**src/rtl/wb_port_arbiter_pkg.sv**
```systemverilog
// wb_port_arbiter_pkg: shared widths and the queued MDU result record
package wb_port_arbiter_pkg;
   localparam int XLEN = 32;
   localparam int REG_ADDR_W = 5;
   localparam int NREGS = 1 << REG_ADDR_W;
   localparam logic [REG_ADDR_W-1:0] REG_X0 = '0;
   typedef struct packed {
      logic [REG_ADDR_W-1:0] rd;
      logic [XLEN-1:0]       data;
   } wb_entry_t;
endpackage

```
**src/rtl/wb_result_fifo.sv**
```systemverilog
// wb_result_fifo: synchronous FIFO of pending MDU writeback results
module wb_result_fifo
   import wb_port_arbiter_pkg::*;
#(
   parameter int DEPTH = 2
) (
   input  logic                   clk,
   input  logic                   rst,
   input  logic                   push,
   input  logic                   pop,
   input  wb_entry_t              din,
   output wb_entry_t              head,
   output logic                   full,
   output logic                   empty,
   output logic [$clog2(DEPTH):0] count
);
   localparam int AW = $clog2(DEPTH);
   wb_entry_t mem [DEPTH];
   logic [AW-1:0] wp, rp;
   assign head  = mem[rp];
   assign full  = count == (AW+1)'(DEPTH);
   assign empty = count == '0;
   always_ff @(posedge clk)
      if (push) mem[wp] <= din;
   // Power-of-two depth lets the pointers wrap by plain overflow
   always_ff @(posedge clk or posedge rst)
      if (rst) begin
         wp    <= '0;
         rp    <= '0;
         count <= '0;
      end else begin
         wp    <= wp + AW'(push);
         rp    <= rp + AW'(pop);
         count <= count + (AW+1)'(push) - (AW+1)'(pop);
      end
endmodule

```
**src/rtl/wb_port_arbiter.sv**
```systemverilog
// wb_port_arbiter: shares the register-file write port between writeback and queued MDU results,
// with a starvation-forced drain and a busy scoreboard for decode hazards.
module wb_port_arbiter
   import wb_port_arbiter_pkg::*;
#(
   parameter int FIFO_DEPTH   = 2,
   parameter int STARVE_LIMIT = 4
) (
   input  logic                        clk,
   input  logic                        rst,
   input  logic                        pipe_we,
   input  logic [REG_ADDR_W-1:0]       pipe_rd,
   input  logic [XLEN-1:0]             pipe_data,
   output logic                        pipe_stall,
   input  logic                        mdu_valid,
   output logic                        mdu_ready,
   input  logic [REG_ADDR_W-1:0]       mdu_rd,
   input  logic [XLEN-1:0]             mdu_data,
   input  logic                        issue_valid,
   input  logic [REG_ADDR_W-1:0]       issue_rd,
   input  logic [REG_ADDR_W-1:0]       rs1,
   input  logic [REG_ADDR_W-1:0]       rs2,
   input  logic [REG_ADDR_W-1:0]       dec_rd,
   output logic                        hazard_rs1,
   output logic                        hazard_rs2,
   output logic                        hazard_rd,
   output logic                        rf_we,
   output logic [REG_ADDR_W-1:0]       rf_rd,
   output logic [XLEN-1:0]             rf_wdata,
   output logic [$clog2(FIFO_DEPTH):0] fifo_count
);
   localparam int CW = $clog2(STARVE_LIMIT + 1);
   wb_entry_t head;
   logic full, empty, push, pop, pipe_grant, head_wr;
   logic [CW-1:0] starve;
   logic [NREGS-1:1] busy;
   logic [NREGS-1:0] busy_all, set_mask, clr_mask;
   wb_result_fifo #(.DEPTH(FIFO_DEPTH)) u_fifo (
      .clk   (clk),
      .rst   (rst),
      .push  (push),
      .pop   (pop),
      .din   ({mdu_rd, mdu_data}),
      .head  (head),
      .full  (full),
      .empty (empty),
      .count (fifo_count)
   );
   assign mdu_ready  = !full;
   assign push       = mdu_valid && !full;
   assign pipe_stall = (starve == CW'(STARVE_LIMIT)) && !empty;
   assign pipe_grant = pipe_we && (pipe_rd != REG_X0) && !pipe_stall;
   // An x0 head is still consumed; it just never reaches the register file
   assign pop        = !empty && !pipe_grant;
   assign head_wr    = pop && (head.rd != REG_X0);
   assign rf_we      = pipe_grant || head_wr;
   assign rf_rd      = pipe_grant ? pipe_rd : head_wr ? head.rd : REG_X0;
   assign rf_wdata   = pipe_grant ? pipe_data : head_wr ? head.data : '0;
   assign set_mask   = issue_valid ? NREGS'(1) << issue_rd : '0;
   assign clr_mask   = head_wr ? NREGS'(1) << head.rd : '0;
   assign busy_all   = {busy, 1'b0};
   assign hazard_rs1 = busy_all[rs1];
   assign hazard_rs2 = busy_all[rs2];
   assign hazard_rd  = busy_all[dec_rd];
   always_ff @(posedge clk or posedge rst)
      if (rst) begin
         starve <= '0;
         busy   <= '0;
      end else begin
         starve <= (empty || pop) ? '0 : (starve == CW'(STARVE_LIMIT)) ? starve : starve + 1'b1;
         busy   <= (busy & ~clr_mask[NREGS-1:1]) | set_mask[NREGS-1:1];
      end
endmodule

```
**config.mk**
```make
export PLATFORM = asap7
export DESIGN_NAME = wb_port_arbiter
export DESIGN_NICKNAME = d
export VERILOG_FILES = /design/src/rtl/wb_port_arbiter_pkg.sv /design/src/rtl/wb_result_fifo.sv /design/src/rtl/wb_port_arbiter.sv
export SDC_FILE = /design/constraint.sdc
export NUM_CORES = 1
export LEC_CHECK = 0
export BUFFER_PORTS_ARGS = -buffer_cell BUFx2_ASAP7_75t_R
export CAP_MARGIN = 10
export CORE_AREA = 1.2 1.2 18 18.2
export CORNER = TC
export CTS_CLUSTER_SIZE = 14
export DETAILED_ROUTE_END_ITERATION = 7
export DIE_AREA = 0 0 19.2 19.4
export GPL_TIMING_DRIVEN = 0
export PLACE_DENSITY = 0.67
export SLEW_MARGIN = 20
export SYNTH_ARGS = -nofsm -noshare
export SYNTH_HDL_FRONTEND = slang
export SYNTH_SLANG_ARGS = --single-unit
```
**constraint.sdc**
```tcl
# times in ps, capacitances in fF
create_clock -name clk -period 350 [get_ports clk]
set_input_delay 35 -clock clk [delete_from_list [all_inputs] [get_ports clk]]
set_output_delay 35 -clock clk [all_outputs]
set_load 2 [all_outputs]
```
==> impl_metrics.tcl, run 1 <==
set metrics [dict create \
    critPathLaunch "u_fifo.rp" \
    min_delay_path_depth 3 \
    worstReg2RegEnd "u_fifo.mem[0][20]" \
    finClkSkew_ps 5.07 \
    crit_path_end_kind "output port" \
    synth_fa_ha_area_frac 0 \
    drc 0 \
    arrival_ps 368 \
    clk_pin_slew_ps 34 \
    initial_utilization 0.345 \
    period_share 1.15 \
    crit_slowest_cell "DFFASRHQNx1" \
    grt_pass1_wl_um 3940 \
    timing.rr.start "u_fifo.count[0]" \
    finalSetupTns_ps -1702 \
    peakVddDrop_uv 5580 \
    power.total_mw 2.24 \
    crit_path_max_fanout 8 \
    synth_area_um2 96.8 \
    dieArea_um2 372 \
    rsz0062_at_grt "yes" \
    rows 62 \
    grt_pass1_vias 7548 \
    place.gp.congestion 0.536 \
    fin_util 0.452 \
    yosysWarnings 1 \
    antenna_left 0 \
    firstDrtPassIters 3 \
    dieHeight_um 19.4 \
    setup_viol 35 \
    syn_to_final_growth_pct 30.9 \
    synth_cells 769 \
    crit_path_start_kind "register" \
    ioPinCount 144 \
    synth_flop_cell "DFFHQNx1" \
    ys_seq_area_frac 0.372 \
    die_x_um 19.2 \
    antennaDiodeCount 0 \
    timing.final.crit_period_ps 403 \
    async_reset_ff_frac 0.339 \
    cts_buffer_depth 2 \
    leakage_nw 103 \
    insertion_delay_ps 69 \
    wl_per_cell_um 2.15 \
    min_from "mdu_data[27]" \
    relSlewSlack 0.768 \
    yosys.area_share.simple 0.299 \
    yosysTopAreaCellShare 0.223 \
    hold_class "input port to register" \
    worstPathRequired_ps 315 \
    place_ws_ps -3.10 \
    synth_cell_type_count 35 \
    drtIter0Drc 178 \
    dp_hpwl_um 1940 \
    cts_sinks 112 \
    grtUsageTotal 0.0816 \
    power_density_nw_per_um2 17700 \
    wirelength_um 2570 \
    portBuffers 135 \
    grt_max_degree 26 \
    crit_top_cell "BUFx6f" \
    synth_common_cells "NAND2x1 (132), AO21x1 (100), NOR2x1 (94)" \
    fin_nets 1170 \
    htreeDepth 3 \
    vias 8392 \
    synth.avg_cell_area_um2 0.126 \
    holdWs_ps 3.49 \
    fillers 1337 \
    synth_compound_area_frac 0.247 \
    finalWorstSetupSlack_ps -52.7 \
    final-max-slew-violation-count 0 \
    holdPathEnd "u_fifo.mem[0][27]" \
    critPathMaxStageDelay_ps 66 \
    cts_tree "built" \
    violations "setup timing" \
    synthMostInstantiatedCell "NAND2x1" \
    synthTopCellsByArea "DFFHQNx1 (22%), DFFASRHQNx1 (15%), NAND2x1 (12%)" \
    synth_comb_area_leader "simple AND/OR/NAND/NOR gates" \
    crit_type "register to output port" \
    synthXorXnorAreaFrac 0.00497 \
    core-area_um2 280 \
    drive_gt1_frac 0.399 \
    max_freq_mhz 2480 \
    crit_chain "BUFx6f, INVx2, BUFx6f, AO32x2, NAND2x2, OA21x2, BUFx6f, AO32x2, BUFx6f" \
    gr-total-overflow 0 \
    drv_cap 0 \
    via_per_inst 6.99 \
    outcome "complete, but fails checks" \
    root_buffer "BUFx4" \
    worst_pin_slew_ps 74.3 \
    synth_top_area_cell "DFFHQNx1" \
    rr_worst_depth 8 \
    finalHoldViolCount 0 \
    cts_buffers 9 \
    synth_seq_cells 112 \
    r2r_slack_ps 37 \
]
==> power breakdown <==
part,leakage [nW],switching (mW),total [mW],internal (mW)
clock,4.35,0.137,0.302,0.166
combinational,74.1,0.533,1.09,0.561
sequential,24.3,0.170,0.845,0.674
total,103,0.840,2.24,1.40
==> layer usage <==
metal | wire (µm) | part of all wire | track usage
M2 | 989 | 0.38 | 0.190
M3 | 1240 | 0.48 | 0.162
M4 | 251 | 0.098 | 0.0230
M5 | 89 | 0.035 | 0.0231
M6 | 0 | 0 | 0
M7 | 0 | 0 | 0
==> critical path: cells and delay by family (launching register included) <==
family / cells / cell delay (ps)
compound gates: 3 / 117
buf+inv: 5 / 100
flops: 1 / 66
simple gates: 1 / 11
==> stage by stage <==
| step | area [µm²] | cells |
|---|---|---|
| finish | 127 | 1200 |
| global route | 127 | 1200 |
| detailed placement | 112 | 1066 |
| floorplan | 98.4 | 806 |
| global placement | 112 | 1065 |
| CTS | 125 | 1182 |
==> state kept, by name, summed over array words and instances (netlist names) <==
name          flops
starve            3
u_fifo.mem       74
u_fifo.count      2
u_fifo.rp         1
busy             31
u_fifo.wp         1
==> kinds of logic after synthesis <==
logic type             Yosys count
AND/OR/NAND/NOR                320
flip-flops                     112
other                            1
AO/OA/AOI/OAI                  225
XOR/XNOR                         3
buffers and inverters          108
==> area by class of cell <==
type | instances | area, µm² | area share
Buffer | 51 | 4.74 | 0.0374
Clock buffer | 13 | 2.67 | 0.0211
Clock inverter | 3 | 0.321 | 0.00253
Inverter | 54 | 2.43 | 0.0192
Multi-Input combinational cell | 548 | 53.6 | 0.423
Sequential cell | 112 | 36.0 | 0.284
Tap cell | 124 | 3.62 | 0.0285
Tie cell | 38 | 1.66 | 0.0131
Timing Repair Buffer | 257 | 21.7 | 0.171
==> worst max-delay path by stage <==
stage                   endpoint  slack [ps]  cells after the start
global route        rf_wdata[27]         -67                      9
detailed placement  rf_wdata[26]          -3                      6
floorplan           rf_wdata[17]          36                      5
finish              rf_wdata[27]         -53                      9
global placement    rf_wdata[26]          -3                      6
CTS                  rf_wdata[2]         -55                      9
==> cells in the final DEF, fill, tap and decap left out, drive strengths merged, types with 33 or more instances in the layout <==
cell type | netlist | final
BUF | 54 | 321
NAND2 | 133 | 133
AO21 | 100 | 100
NOR2 | 94 | 94
DFFHQN | 74 | 74
INV | 54 | 57
AO32 | 45 | 45
DFFASRHQN | 38 | 38
TIEHI | 1 | 38
OAI21 | 33 | 33
==> what timing repair did <==
action                                  in CTS  in global routing
hold buffers                                67                 12
hold endpoints to repair                    91                 17
gates resized for setup                     72                  8
pin swaps                                   22                 15
setup buffers                               29                  7
cloned                                       6                  0
endpoints found under the setup margin      41                 41
Power figures use the tool's default switching activity.
==> run 2, diff against run 1 <==
Clock period 350 ps to 420 ps, I/O delays scaled along.
==> run 2 against run 1 <==
Effect of this change:
- the flow now finishes without violations
- clock power fell by 17%
- core utilization decreased by 1.7 points
- global-route usage fell by 0.26 points
- hold slack better by 2.0 ps
- final area down 3.7%
- die area is the same
- setup slack gained 57 ps
- non-clock buffer count decreased by 53
==> impl_metrics.tcl, run 2 (synthesis results as in run 1) <==
set metrics [dict create \
    outcome "complete, no violations" \
    antennaDiodeCount 0 \
    netSwitchingFraction 0.376 \
    htreeDepth 3 \
    clk_pin_slew_ps 34 \
    clockPowerShare 0.137 \
    reg.largest.list "u_fifo.mem x74, busy x31, starve x3" \
    layout_commonest_cell "BUFx2" \
    cts_buffers 9 \
    grt_pass1_vias 7190 \
    firstDrtPassIters 4 \
    crit_path_end_kind "output port" \
    wirelength_um 2520 \
    via_per_inst 7.05 \
    gr-total-overflow 0 \
    wl_m4_um 236 \
    fin_nets 1117 \
    timing.final.crit_period_ps 416 \
    wl_m2_um 991 \
    cts_buffer_depth 2 \
    largest_register_ffs 74 \
    hold_class "input port to register" \
    vias 8092 \
    rsz0062_at_grt "yes" \
    dp_hpwl_um 1940 \
    wl_per_cell_um 2.19 \
    peakVddDrop_uv 4710 \
    portBuffers 135 \
    drv_cap 0 \
    placed_cells 1066 \
    relSlewSlack 0.773 \
    arrival_ps 374 \
    final-max-slew-violation-count 0 \
    die_x_um 19.2 \
    p_int_mw 1.15 \
    finalHoldViolCount 0 \
    cts_sinks 112 \
    final_cell_mix "BUFx2 (177), NAND2x1 (132), AO21x1 (100)" \
    cts_tree "built" \
    m3_length_um 1190 \
    power.total_mw 1.84 \
    period_share 0.991 \
    crit_type "register to output port" \
    grt_pass1_wl_um 3810 \
    seq_power_share 0.386 \
    insertion_delay_ps 69 \
    setup_viol 0 \
    regMostFlops "u_fifo.mem" \
    drc 0 \
    syn_to_final_growth_pct 26.1 \
    finClkSkew_ps 5.12 \
    rows 62 \
    initial_utilization 0.345 \
    crit_path_start_kind "register" \
    grt_max_degree 26 \
    ioPinCount 144 \
    dieHeight_um 19.4 \
    core-area_um2 280 \
    power_density_nw_per_um2 15100 \
    leakage_nw 96.9 \
    antenna_left 0 \
    instances_no_fill 1147 \
    drtIter0Drc 220 \
    worst_pin_slew_ps 72.6 \
    place.gp.congestion 0.536 \
    crit_path_max_fanout 8 \
    holdWs_ps 5.54 \
    dieArea_um2 372 \
    power_switching_mw 0.691 \
    fillers 1363 \
    root_buffer "BUFx4" \
    grtUsageTotal 0.0789 \
    worstPathRequired_ps 378 \
    p_comb_frac 0.477 \
    drive_gt1_frac 0.365 \
    max_freq_mhz 2400 \
]
[run 2: metal layers]
metal / vias up / global-route usage / share of wire
M1: 3139 / - / -
M2: 4360 / 0.188 / 0.39
M3: 512 / 0.152 / 0.47
M4: 81 / 0.0228 / 0.094
M5: 0 / 0.0241 / 0.037
M6: 0 / 0 / 0
M7: - / 0 / 0
[run 2: power groups by stage]
| stage | sequential, mW | clock, mW | combinational [mW] |
|---|---|---|---|
| floorplan | 0.705 | 0 | 0.651 |
| CTS | 0.708 | 0.253 | 0.810 |
| global route | 0.718 | 0.262 | 0.916 |
| detailed placement | 0.724 | 0 | 0.791 |
| global placement | 0.723 | 0 | 0.785 |
| finish | 0.709 | 0.252 | 0.876 |
[run 2: path summary, 6_finish.rpt]
check                             start  depth (start not counted)                end  slack (ps)
setup reg to reg              starve[0]                          7    u_fifo.count[1]         103
min in group asynchronous           rst                          4    u_fifo.count[1]          12
setup / recovery              u_fifo.rp                          9       rf_wdata[27]           4
hold / removal             mdu_data[17]                          3  u_fifo.mem[1][17]           6
max in group asynchronous           rst                          5           busy[19]         337
hold reg to reg                busy[29]                          1           busy[29]          55
[run 2: through the flow]
step                      setup TNS [ps]  utilization  setup slack (ps)  area [µm²]
after global routing                -155        0.435             -7.48         122
after detailed placement               0        0.400              59.9         112
final                                  0        0.435              3.90         122
after CTS                              0        0.423             0.555         119
after global placement                 0        0.399              59.8         112
after floorplan                        0            -              99.4        98.4
[run 2: worst max-delay path, cell delays in order (launching register included)]
cell and delay, ps:
DFFASRHQNx1 65, BUFx6f 25, AND2x4 21, AO32x1 31, BUFx6f 21, NAND2x2 10, OA21x2 46, BUFx6f 29
AO32x2 31, BUFx6f 18
[run 2: area by class of cell]
cell class	count	area (µm²)	area share
Tap cell	124	3.62	0.0296
Clock inverter	3	0.321	0.00263
Buffer	54	5.10	0.0418
Clock buffer	13	2.67	0.0219
Inverter	54	2.42	0.0198
Multi-Input combinational cell	548	53.4	0.437
Sequential cell	112	36.0	0.295
Timing Repair Buffer	201	16.9	0.138
Tie cell	38	1.66	0.0136
[run 2: what timing repair did]
| item | CTS | global route |
|---|---|---|
| hold endpoints to repair | 84 | 0 |
| cloned | 0 | 4 |
| resized for setup | 0 | 58 |
| endpoints found under the setup margin | 34 | 35 |
| setup buffers | 6 | 16 |
| pin swaps | 1 | 18 |
| hold buffers | 39 | 0 |
==> run 3, diff against run 2 <==
Settings changed: CORE_AREA 1.2 1.2 18 18.2 to 1.5 1.5 18.3 18.5, DIE_AREA 0 0 19.2 19.4 to 0 0 19.8 20.
==> run 3 against run 2 <==
Effect of this change:
- wire length increased by 2.1%
- hold slack got worse by 0.13 ps
- final area increased by 0.14%
- cell count increased by 0.44%
- setup slack improved by 4.6 ps
==> impl_metrics.tcl, run 3 (synthesis results as in run 1) <==
set metrics [dict create \
    wirelength_um 2570 \
    finalHoldViolCount 0 \
    rows 62 \
    holdWs_ps 5.41 \
    regMostFlops "u_fifo.mem" \
    crit_path_max_fanout 7 \
    crit_path_end_kind "output port" \
    outcome "complete, no violations" \
    place.gp.congestion 0.555 \
    period_share 0.980 \
    htreeDepth 3 \
    finClkSkew_ps 5.59 \
    die_x_um 19.8 \
    p_comb_frac 0.487 \
    antennaDiodeCount 0 \
    cts_sinks 112 \
    worst_pin_slew_ps 72.5 \
    crit_path_start_kind "register" \
    portBuffers 135 \
    via_per_inst 7.02 \
    vias 8090 \
    wl_per_cell_um 2.23 \
    finalWorstSetupSlack_ps 8.52 \
    place_ws_ps 60.3 \
    arrival_ps 369 \
    power.total_mw 1.80 \
    min_from "mdu_valid" \
    peakVddDrop_uv 4230 \
    grt_max_degree 26 \
    timing.rr.start "starve[0]" \
    dieHeight_um 20 \
    rsz0062_at_grt "yes" \
    placed_area_um2 112 \
    crit_type "register to output port" \
    relSlewSlack 0.773 \
    fin_util 0.436 \
    grtUsageTotal 0.0753 \
    max_freq_mhz 2430 \
    syn_to_final_growth_pct 26.3 \
    layout_commonest_cell "BUFx2" \
    clockPowerShare 0.118 \
    power_switching_mw 0.692 \
    drv_cap 0 \
    instances_no_fill 1152 \
    grt_pass1_wl_um 3840 \
    reg.largest.list "u_fifo.mem x74, busy x31, starve x3" \
    cts_tree "built" \
    drive_gt1_frac 0.369 \
    seq_power_share 0.395 \
    largest_register_ffs 74 \
    p_int_mw 1.11 \
    drc 0 \
    hold_class "input port to register" \
    placed_cells 1066 \
    antenna_left 0 \
    fin_nets 1122 \
    gr-total-overflow 0 \
    final-max-slew-violation-count 0 \
    final_cell_mix "BUFx2 (186), NAND2x1 (132), AO21x1 (100)" \
    grt_pass1_vias 7364 \
    netSwitchingFraction 0.385 \
    drtIter0Drc 184 \
    firstDrtPassIters 4 \
    cts_buffer_depth 2 \
    leakage_nw 95.9 \
    stdcell_area_um2 122 \
    root_buffer "BUFx4" \
    clk_pin_slew_ps 34 \
    timing.final.crit_period_ps 411 \
    dieArea_um2 396 \
    insertion_delay_ps 70 \
    core-area_um2 280 \
    ioPinCount 144 \
    critPathLaunch "u_fifo.rp" \
    initial_utilization 0.345 \
    cts_buffers 9 \
    power_density_nw_per_um2 14700 \
    finalSetupTns_ps 0 \
    dp_hpwl_um 1980 \
    setup_viol 0 \
    worstPathRequired_ps 378 \
]
-- run 3: path summary, 6_finish.rpt --
check | to | slack (ps) | cells past startpoint
setup / recovery | rf_wdata[7] | 9 | 9
hold / removal | u_fifo.count[0] | 5 | 2
setup reg to reg | u_fifo.count[1] | 104 | 8
hold reg to reg | busy[8] | 56 | 1
max in group asynchronous | busy[17] | 335 | 5
min in group asynchronous | u_fifo.count[1] | 13 | 4
-- run 3: power by group through the flow --
stage / combinational, mW / clock [mW] / sequential (mW)
floorplan: 0.651 / 0 / 0.705
global route: 0.916 / 0.222 / 0.718
global placement: 0.785 / 0 / 0.723
CTS: 0.814 / 0.214 / 0.709
detailed placement: 0.791 / 0 / 0.725
finish: 0.876 / 0.213 / 0.709
-- run 3: critical path, cell delays in order, from the launching register on --
cell and delay [ps]:
DFFASRHQNx1 66, BUFx6f 26, AND2x4 21, AO32x1 32, BUFx6f 22, NAND2x2 11
OA21x2 41, BUFx6f 28, AO32x2 30, BUFx6f 18
-- run 3: cell type report --
cell class	count	area [µm²]
tie	38	1.66
buffer	54	5.10
inverter	54	2.43
timing repair buffer	205	17.2
fill	1401	158
clock inverter	4	0.860
sequential	112	36.0
multi-input combinational	549	53.5
clock buffer	12	1.91
tap	124	3.62
-- run 3: timing repair --
action | CTS | global route
hold buffers | 39 | 0
setup endpoints to repair | 33 | 32
setup buffers | 12 | 13
hold endpoints to repair | 85 | 0
pin swaps | 3 | 11
cloned | 2 | 4
gates resized for setup | 7 | 44
-- run 3: per-layer routing --
layer  up-vias  part of all wire  global-route usage  routed length (µm)
M1        3151                 -                   -                   -
M2        4325              0.37               0.167                 955
M3         535              0.47               0.146                1200
M4          79              0.12              0.0326                 306
M5           0             0.040              0.0236                 104
M6           0                 0                   0                   0
M7           -                 0                   0                   0
